$ cat src/rtl/dac_controller.sv
// -----------------------------------------------------------------------------
// dac_controller
//   SPI master for a single DAC that uses 24-bit frames. The control loop or the
//   CPU register bank uses it to write the DAC value, read the DAC value back,
//   write the DAC control register, and read the control register back.
//   A readback needs two frames: a command frame, then a NOP frame that clocks
//   the response out of the DAC.
//
// Ports
//   clk       system clock
//   rst_L     asynchronous active-low reset
//   arm       level request; an op starts when arm is high while idle
//   op        00 wr DAC, 01 rd DAC, 10 wr ctrl, 11 rd ctrl (latched at start)
//   data_in   write payload, latched at start (wr DAC uses [DATA_WID-1:0])
//   busy      transaction in progress
//   finished  op complete; held until arm goes low
//   data_out  readback payload (DAC value zero-extended)
//   rd_err    readback header mismatch on the last read
//   sck       SPI clock, idles at POLARITY
//   mosi      SPI data to the DAC
//   miso      SPI data from the DAC
//   ss_L      SPI select, active low
// -----------------------------------------------------------------------------
module dac_controller #(
  parameter int POLARITY  = 0,
  parameter int PHASE     = 1,
  parameter int WID       = 24,
  parameter int DATA_WID  = 20,
  parameter int HALF_WAIT = 2,
  parameter int SS_WAIT   = 2,
  parameter int TIMER_WID = 8
) (
  input  logic           clk,
  input  logic           rst_L,
  input  logic           arm,
  input  logic [1:0]     op,
  input  logic [WID-5:0] data_in,
  output logic           busy,
  output logic           finished,
  output logic [WID-5:0] data_out,
  output logic           rd_err,
  output logic           sck,
  output logic           mosi,
  input  logic           miso,
  output logic           ss_L
);

  localparam int PAY_WID = WID - 4;
  localparam int CNT_WID = $clog2(2 * WID);
  localparam logic [CNT_WID-1:0]   LAST_EDGE = CNT_WID'(2 * WID - 1);
  localparam logic [TIMER_WID-1:0] HALF_LAST = TIMER_WID'(HALF_WAIT - 1);
  localparam logic [TIMER_WID-1:0] SS_LAST   = TIMER_WID'(SS_WAIT - 1);
  localparam logic                 SCK_IDLE  = 1'(POLARITY);
  localparam logic [PAY_WID-1:0]   DAC_MASK  = ~({PAY_WID{1'b1}} << DATA_WID);

  typedef enum logic [2:0] {
    IDLE  = 3'd0,
    SETUP = 3'd1,
    SHIFT = 3'd2,
    HOLD  = 3'd3,
    GAP   = 3'd4,
    DONE  = 3'd5
  } state_t;

  // Header nibble for each op: bit3 = read, bit1/bit0 select ctrl/DAC.
  // Reads send 1001/1010, writes 0001/0010; the DAC echoes the read header.
  function automatic logic [3:0] op_header(input logic [1:0] o);
    return {o[0], 1'b0, o[1], ~o[1]};
  endfunction

  // Command word of the first frame of an op.
  function automatic logic [WID-1:0] cmd_word(input logic [1:0] o, input logic [PAY_WID-1:0] d);
    logic [PAY_WID-1:0] payload;
    if (o[0]) begin
      payload = {PAY_WID{1'b0}};
    end else if (o[1]) begin
      payload = d;
    end else begin
      payload = d & DAC_MASK;
    end
    return {op_header(o), payload};
  endfunction

  state_t               state_r, state_s;
  logic [TIMER_WID-1:0] timer_r, timer_s;
  logic [CNT_WID-1:0]   edge_r, edge_s;
  logic [1:0]           op_r, op_s;
  logic                 frame_r, frame_s;
  logic [WID-1:0]       tx_r, tx_s;
  logic [WID-1:0]       rx_r, rx_s;
  logic                 sck_r, sck_s;
  logic                 mosi_r, mosi_s;
  logic                 ss_l_r, ss_l_s;
  logic                 busy_r, busy_s;
  logic                 fin_r, fin_s;
  logic [PAY_WID-1:0]   dout_r, dout_s;
  logic                 err_r, err_s;
  logic [WID-1:0]       word_s;
  logic                 lead_s;
  logic                 shift_now_s;

  assign word_s = cmd_word(op, data_in);

  assign busy     = busy_r;
  assign finished = fin_r;
  assign data_out = dout_r;
  assign rd_err   = err_r;
  assign sck      = sck_r;
  assign mosi     = mosi_r;
  assign ss_L     = ss_l_r;

  // State and output registers; reset forces the bus idle at once.
  always_ff @(posedge clk or negedge rst_L) begin
    if (!rst_L) begin
      state_r <= IDLE;
      timer_r <= {TIMER_WID{1'b0}};
      edge_r  <= {CNT_WID{1'b0}};
      op_r    <= 2'b00;
      frame_r <= 1'b0;
      tx_r    <= {WID{1'b0}};
      rx_r    <= {WID{1'b0}};
      sck_r   <= SCK_IDLE;
      mosi_r  <= 1'b0;
      ss_l_r  <= 1'b1;
      busy_r  <= 1'b0;
      fin_r   <= 1'b0;
      dout_r  <= {PAY_WID{1'b0}};
      err_r   <= 1'b0;
    end else begin
      state_r <= state_s;
      timer_r <= timer_s;
      edge_r  <= edge_s;
      op_r    <= op_s;
      frame_r <= frame_s;
      tx_r    <= tx_s;
      rx_r    <= rx_s;
      sck_r   <= sck_s;
      mosi_r  <= mosi_s;
      ss_l_r  <= ss_l_s;
      busy_r  <= busy_s;
      fin_r   <= fin_s;
      dout_r  <= dout_s;
      err_r   <= err_s;
    end
  end

  // Next-state and next-output logic of the transaction sequencer.
  always_comb begin
    state_s = state_r;
    timer_s = timer_r;
    edge_s  = edge_r;
    op_s    = op_r;
    frame_s = frame_r;
    tx_s    = tx_r;
    rx_s    = rx_r;
    sck_s   = sck_r;
    mosi_s  = mosi_r;
    ss_l_s  = ss_l_r;
    busy_s  = busy_r;
    fin_s   = fin_r;
    dout_s  = dout_r;
    err_s   = err_r;
    // Even edge count = leading edge. PHASE=1 shifts on leading, PHASE=0 on trailing.
    lead_s      = ~edge_r[0];
    shift_now_s = (PHASE != 0) ? lead_s : ~lead_s;

    case (state_r)
      IDLE: begin
        if (arm && !fin_r) begin
          op_s    = op;
          frame_s = 1'b0;
          busy_s  = 1'b1;
          ss_l_s  = 1'b0;
          timer_s = {TIMER_WID{1'b0}};
          state_s = SETUP;
          // PHASE=0 needs the MSB valid before the first (sampling) edge.
          if (PHASE == 0) begin
            mosi_s = word_s[WID-1];
            tx_s   = {word_s[WID-2:0], 1'b0};
          end else begin
            mosi_s = 1'b0;
            tx_s   = word_s;
          end
        end else begin
          state_s = IDLE;
        end
      end

      SETUP: begin
        if (timer_r == SS_LAST) begin
          timer_s = {TIMER_WID{1'b0}};
          edge_s  = {CNT_WID{1'b0}};
          state_s = SHIFT;
        end else begin
          timer_s = timer_r + 1'b1;
        end
      end

      SHIFT: begin
        if (timer_r == HALF_LAST) begin
          timer_s = {TIMER_WID{1'b0}};
          sck_s   = ~sck_r;
          edge_s  = edge_r + 1'b1;
          if (shift_now_s) begin
            mosi_s = tx_r[WID-1];
            tx_s   = {tx_r[WID-2:0], 1'b0};
          end else begin
            rx_s = {rx_r[WID-2:0], miso};
          end
          // 2*WID toggles leave sck back at its idle level.
          if (edge_r == LAST_EDGE) begin
            edge_s  = {CNT_WID{1'b0}};
            state_s = HOLD;
          end else begin
            state_s = SHIFT;
          end
        end else begin
          timer_s = timer_r + 1'b1;
        end
      end

      HOLD: begin
        if (timer_r == SS_LAST) begin
          timer_s = {TIMER_WID{1'b0}};
          ss_l_s  = 1'b1;
          mosi_s  = 1'b0;
          state_s = GAP;
        end else begin
          timer_s = timer_r + 1'b1;
        end
      end

      GAP: begin
        if (timer_r == SS_LAST) begin
          timer_s = {TIMER_WID{1'b0}};
          if (op_r[0] && !frame_r) begin
            // Second frame of a read: a NOP that clocks the response out.
            frame_s = 1'b1;
            ss_l_s  = 1'b0;
            mosi_s  = 1'b0;
            tx_s    = {WID{1'b0}};
            state_s = SETUP;
          end else begin
            busy_s  = 1'b0;
            fin_s   = 1'b1;
            state_s = DONE;
            if (op_r[0]) begin
              err_s = (rx_r[WID-1:WID-4] != op_header(op_r));
              if (op_r[1]) begin
                dout_s = rx_r[PAY_WID-1:0];
              end else begin
                dout_s = rx_r[PAY_WID-1:0] & DAC_MASK;
              end
            end else begin
              err_s = err_r;
            end
          end
        end else begin
          timer_s = timer_r + 1'b1;
        end
      end

      DONE: begin
        if (!arm) begin
          fin_s   = 1'b0;
          state_s = IDLE;
        end else begin
          state_s = DONE;
        end
      end

      default: begin
        state_s = IDLE;
        sck_s   = SCK_IDLE;
        ss_l_s  = 1'b1;
        mosi_s  = 1'b0;
        busy_s  = 1'b0;
        fin_s   = 1'b0;
      end
    endcase
  end

endmodule

$ cat config.mk
export PLATFORM = ihp-sg13g2
export DESIGN_NAME = dac_controller
export DESIGN_NICKNAME = d
export VERILOG_FILES = /design/src/rtl/dac_controller.sv
export SDC_FILE = /design/constraint.sdc
export NUM_CORES = 1
export LEC_CHECK = 0
export BUFFER_PORTS_ARGS = -buffer_cell sg13g2_buf_2
export CORE_MARGIN = 25
export CORE_UTILIZATION = 50
export DETAILED_ROUTE_END_ITERATION = 12
export PLACE_DENSITY = 0.72
export SLEW_MARGIN = 20
export SYNTH_ARGS = -nofsm -noshare
export SYNTH_HDL_FRONTEND = slang
export SYNTH_SLANG_ARGS = --single-unit
$ cat constraint.sdc
create_clock -name clk -period 1.58 [get_ports clk]
set_input_delay 0.158 -clock clk [delete_from_list [all_inputs] [get_ports clk]]
set_output_delay 0.158 -clock clk [all_outputs]
set_load 0.02 [all_outputs]
==> results.cfg, run 1 <==
[outcome]
status = finished, violations left
violations = fanout limit

[sta]
drv_fanout = 1
max_freq_ghz = 0.672
rsz0062_at_grt = false
finClkSkew_ns = 0.00624
tightest_slew_ns = 0.280
finalSetupViolations = 0
period_minus_slack_ns = 1.49
fin_tns_setup_ns = 0
relSlewSlack = 0.888
maxSlewViolCount = 0
timing.final.ws_setup_ns = 0.0911
final_hold_viol_count = 0
period_share = 0.942

[pwr]
p_leak_nw = 476
power_density_nw_per_um2 = 693
ir_worst_vdd_uv = 27200

[cts]
post-cts-setup-buffer-count = 0
clk-insertion-delay-late_ns = 0.33
cts_root_buffer = buf_4
htreeDepth = 4
clock_sinks = 94
cts_tree = built
post_cts_resized = 0
clk_path_buf_depth = 2
cts_made_buffers = 17
clkTransAtPathRegs_ns = 0.04
hold_buffers = 0

[layout]
n_fill_cell = 814
final_nets = 531
num_antenna_cells = 0
syn_to_final_growth_pct = 12.0
drive_above_1_share = 0.162
finish.utilization = 0.581

[drt]
vias = 3119
drt-vias-per-instance = 6.18
drt_iter0_markers = 235
route.detailed.drc = 0
dr.pass1.iters = 4
wl_um = 13000
wl_per_cell_um = 25.7
postRouteAntennaNets = 0

[floorplanning]
core_um2 = 15900
die-height_um = 179
ios = 52
die_area_um2 = 31900
fp-row-count = 33
n_tap_cell = 0
die_w_um = 179
start_util = 0.518

[global_routing]
antenna_found_initial = 0
grt.busiest_layer = Metal2
gr-usage-metal2 = 0.149
grt.overflow.total = 0
grt_util_metal4 = 0
grt_first_pass_wirelength_um = 20800
groute.usage.overall = 0.0576
first_global_vias = 3239
grt_max_degree = 17
metal3_usage = 0.0880

[synth]
synth.top_cell.area_share = 0.558
yosys.area.top_type = dfrbpq_1
syn-num-nets = 437
syn_avg_cell_area_um2 = 20.1
syn_area_um2 = 8260
ys_ff_latch = 94
synth_compound_area_frac = 0.103
synth_comb_area_leader = multiplexers
synth_xor_area_frac = 0.00176
yosys_warnings = 1
netlist_instances = 411
synthSimpleGateAreaFrac = 0.126
synth-seq-area-share = 0.558
yosys-top-cells-area = dfrbpq_1, mux2_1, a21o_1
synth_cell_types = 28
synthMuxAreaShare = 0.158

[placed_design]
place_ws_ns = 0.121
gp_congestion = 0.494
port_buffers = 51
hpwl_um = 10000

[worst_setup_path]
crit_path_end_kind = flop
crit_arrival_ns = 1.70
crit_fanout = 8
cp.required_ns = 1.79
crit_type = reg -> reg
cp-start-kind = flop

[run]
cap_violations = 0

[min_path]
hp-class = in -> reg
## critical path, cell delays in order, from the launching register on
cell and delay (ns):
dfrbpq_1 0.23, or4_1 0.23, nor4_1 0.15, buf_1 0.18, nand3_1 0.10, buf_2 0.15
buf_2 0.16, mux2_1 0.16
## final cells by class
cell class / count / area [um2] / area share
Multi-Input combinational cell: 270 / 3210 / 0.347
Timing Repair Buffer: 108 / 953 / 0.103
Clock inverter: 2 / 10.9 / 0.00118
Clock buffer: 17 / 392 / 0.0424
Inverter: 14 / 76.2 / 0.00824
Sequential cell: 94 / 4600 / 0.498
## flip-flops by register name, summed over array words and instances, names as in the netlist
| name | flops |
|---|---|
| edge_r | 6 |
| mosi | 1 |
| busy | 1 |
| sck | 1 |
| frame_r | 1 |
| finished | 1 |
| data_out | 20 |
| ss_L | 1 |
| tx_r | 24 |
| timer_r | 8 |
| op_r | 2 |
| state_r | 3 |
| rd_err | 1 |
| rx_r | 24 |
## worst paths after layout
path,slack [ns],depth (start not counted),startpoint,to
worst max register to register,0.09,7,timer_r[4],rx_r[4]
worst max-delay path,0.09,7,timer_r[4],rx_r[4]
worst min-delay path,0.03,2,miso,rx_r[0]
worst min register to register,0.30,1,edge_r[2],edge_r[2]
max in group asynchronous,1.02,3,rst_L,rx_r[7]
min in group asynchronous,0.20,2,rst_L,timer_r[4]
## cells in the mapped netlist, drive strengths merged
| master | instances |
|---|---|
| a21o | 22 |
| a21oi | 22 |
| a221oi | 4 |
| a22oi | 9 |
| and2 | 23 |
| and3 | 2 |
| and4 | 4 |
| buf | 33 |
| dfrbpq | 94 |
| inv | 14 |
| mux2 | 72 |
| nand2 | 19 |
| nand2b | 8 |
| nand3 | 16 |
| nand4 | 3 |
| nor2 | 21 |
| nor2b | 5 |
| nor3 | 6 |
| nor4 | 4 |
| o21ai | 24 |
| or2 | 1 |
| or3 | 2 |
| or4 | 2 |
| xor2 | 1 |
## report_power, final
| part | switching [W] | internal [W] |
|---|---|---|
| clock network | 0.000555 | 0.000766 |
| logic | 0.000525 | 0.000580 |
| registers | 0.000194 | 0.00379 |
| total | 0.00127 | 0.00513 |
## metal layers
layer | routed length, um | part of all wire | vias to the layer above
Metal5 | 0 | 0 | -
Metal4 | 175 | 0.013 | 0
Metal3 | 5710 | 0.44 | 40
Metal2 | 7110 | 0.55 | 1367
Metal1 | - | - | 1712
## metrics by stage
step	total power (W)	cell area (um2)	instances	hold slack, ns
CTS	0.00644	9250	505	0.0147
global route	0.00668	9250	505	0.00456
floorplan	0.00491	8260	411	0.255
global placement	0.00508	8850	486	0.287
finish	0.00641	9250	505	0.0289
detailed placement	0.00512	8850	486	0.288
## cell families after synthesis
| group | Yosys count |
|---|---|
| XOR/XNOR | 1 |
| AO/OA/AOI/OAI | 81 |
| flip-flops | 94 |
| multiplexers | 72 |
| AND/OR/NAND/NOR | 116 |
| buffers and inverters | 47 |
## placed cells by master, fill, tap and decap left out, types with 6 or more instances in the layout
| cell type | Yosys | final |
|---|---|---|
| o21ai_1 | 24 | 24 |
| nor2_1 | 21 | 21 |
| nand2b_1 | 8 | 8 |
| nand2_1 | 19 | 19 |
| a21oi_1 | 22 | 22 |
| buf_1 | 19 | 43 |
| and2_1 | 23 | 23 |
| mux2_1 | 72 | 72 |
| buf_2 | 9 | 59 |
| inv_1 | 14 | 16 |
| dfrbpq_1 | 94 | 94 |
| a22oi_1 | 9 | 9 |
| nor3_1 | 6 | 6 |
| a21o_1 | 22 | 22 |
| buf_8 | 1 | 18 |
| nand3_1 | 16 | 16 |
(Power assumes the default switching activity.)
==> inputs of run 2 (changes only) <==
--- a/config.mk
+++ b/config.mk
@@ -10,6 +10,8 @@
 export CORE_UTILIZATION = 50
 export DETAILED_ROUTE_END_ITERATION = 12
 export PLACE_DENSITY = 0.72
+export SETUP_SLACK_MARGIN = 0.15
+export SKIP_LAST_GASP = 1
 export SLEW_MARGIN = 20
 export SYNTH_ARGS = -nofsm -noshare
 export SYNTH_HDL_FRONTEND = slang
==> results.cfg, run 2 (same netlist as run 1, synthesis figures left out) <==
[drt]
postRouteAntennaNets = 0
dr.pass1.iters = 4
wl_um = 13900
wl_per_cell_um = 27.2
wl_metal4_um = 482
vias = 3307
drt_iter0_markers = 235
route.detailed.drc = 0
metal3_length_um = 5860
route.top_layer_used = Metal4
metal2_length_um = 7610
drt-vias-per-instance = 6.46

[worst_setup_path]
crit_type = reg -> reg
cp.required_ns = 1.79
crit_path_end_kind = flop
reg2reg_depth = 7
crit_arrival_ns = 1.69
r2r_setup_slack_ns = 0.10
crit_top_cell = or4_1
path_cells = or4_1 -> or4_1 -> a221oi_1 -> nand3_1 -> buf_4 -> buf_8 -> mux2_1
reg2reg_to = tx_r[3]
crit_path_top_delay_cell = or4_1
cp-startpoint = timer_r[3]
cp_slowest_stage_delay_ns = 0.23
crit_fanout = 8
cp-start-kind = flop
crit_end = tx_r[3]
timing.rr.start = timer_r[3]

[global_routing]
grt_max_degree = 17
antenna_found_initial = 0
grt.overflow.total = 0
first_global_vias = 3412
grt_first_pass_wirelength_um = 22200
groute.usage.overall = 0.0611

[min_path]
hp-class = in -> reg

[sta]
drv_fanout = 1
finalSetupViolations = 0
fin_tns_setup_ns = 0
period_minus_slack_ns = 1.48
finClkSkew_ns = 0.00716
relSlewSlack = 0.899
tightest_slew_ns = 0.253
rsz0062_at_grt = true
max_freq_ghz = 0.677
hold_ws_ns = 0.0454
maxSlewViolCount = 0
period_share = 0.935
final_hold_viol_count = 0

[cts]
cts_tree = built
clkTransAtPathRegs_ns = 0.04
htreeDepth = 4
clk-insertion-delay-late_ns = 0.34
cts_made_buffers = 17
clk_path_buf_depth = 2
clock_sinks = 94
cts_root_buffer = buf_4

[run]
cap_violations = 0

[layout]
finish.instance_area_um2 = 9350
num_antenna_cells = 0
syn_to_final_growth_pct = 13.2
drive_above_1_share = 0.176
final_common_cell = dfrbpq_1
final_nets = 538
most-common-layout-cells = dfrbpq_1, mux2_1, buf_2, buf_1, o21ai_1

[floorplanning]
n_tap_cell = 0
die-height_um = 179
die_w_um = 179
die_area_um2 = 31900
core_um2 = 15900
fp-row-count = 33
ios = 52
start_util = 0.518

[pwr]
p_leak_nw = 471
total_power_w = 0.00651
power_density_nw_per_um2 = 697
ir_worst_vdd_uv = 6860

[placed_design]
gp_congestion = 0.495
port_buffers = 51
hpwl_um = 10500
dpl-instance-area_um2 = 8830

[outcome]
violations = fanout limit
status = finished, violations left
==> run 2: changes by cell type in the layout (fill, tap and decap cells not counted), sizes merged <==
cell         before  now
buf             125  131
dlygate4sd3       0    1
==> run 2: per-layer routing <==
layer	vias up	global-route usage
Metal5	-	0
Metal1	1724	-
Metal4	0	0.000717
Metal3	98	0.0918
Metal2	1485	0.160
==> run 2: how the worst min path moves through the flow <==
| stage | startpoint | endpoint | slack, ns | depth (start not counted) |
|---|---|---|---|---|
| global route | op[1] | op_r[1] | 0.02 | 2 |
| CTS | miso | rx_r[0] | 0.01 | 2 |
| detailed placement | edge_r[2] | edge_r[2] | 0.29 | 1 |
| finish | op[1] | op_r[1] | 0.05 | 2 |
| global placement | edge_r[4] | edge_r[5] | 0.29 | 2 |
| floorplan | rst_L | busy | 0.26 | 0 |
==> run 2: what timing repair did <==
action                     4_1_cts  5_1_grt
setup buffers                    1        3
hold endpoints to repair         0        1
pin swaps                        1        5
hold buffers                     0        1
setup endpoints to repair       38       67
resized for setup                1       13
==> run 2: final cells by class <==
cell class	count	area, um2
sequential	94	4610
fill	809	6580
multi-input combinational	270	3240
clock inverter	2	10.9
clock buffer	17	392
inverter	14	76.2
timing repair buffer	115	1020
==> run 2: power by group <==
part,internal [W],switching (W)
logic,0.000623,0.000570
registers,0.00379,0.000198
clock network,0.000767,0.000564
total,0.00518,0.00133
==> run 2: through the flow <==
stage           util  setup slack, ns  std cells
2_1_floorplan      -            0.156        411
3_3_place_gp   0.554           0.0958        488
3_5_place_dp   0.554           0.0749        488
4_1_cts        0.580            0.149        508
5_1_grt        0.587           0.0356        512
6_report       0.587            0.103        512
==> run 2: critical path, delay by kind of cell, from the launching register on <==
family,cells,cell delay (ns)
AO/OA/AOI/OAI,1,0.21
buffers and inverters,2,0.23
flip-flops,1,0.20
multiplexers,1,0.14
AND/OR/NAND/NOR,3,0.57
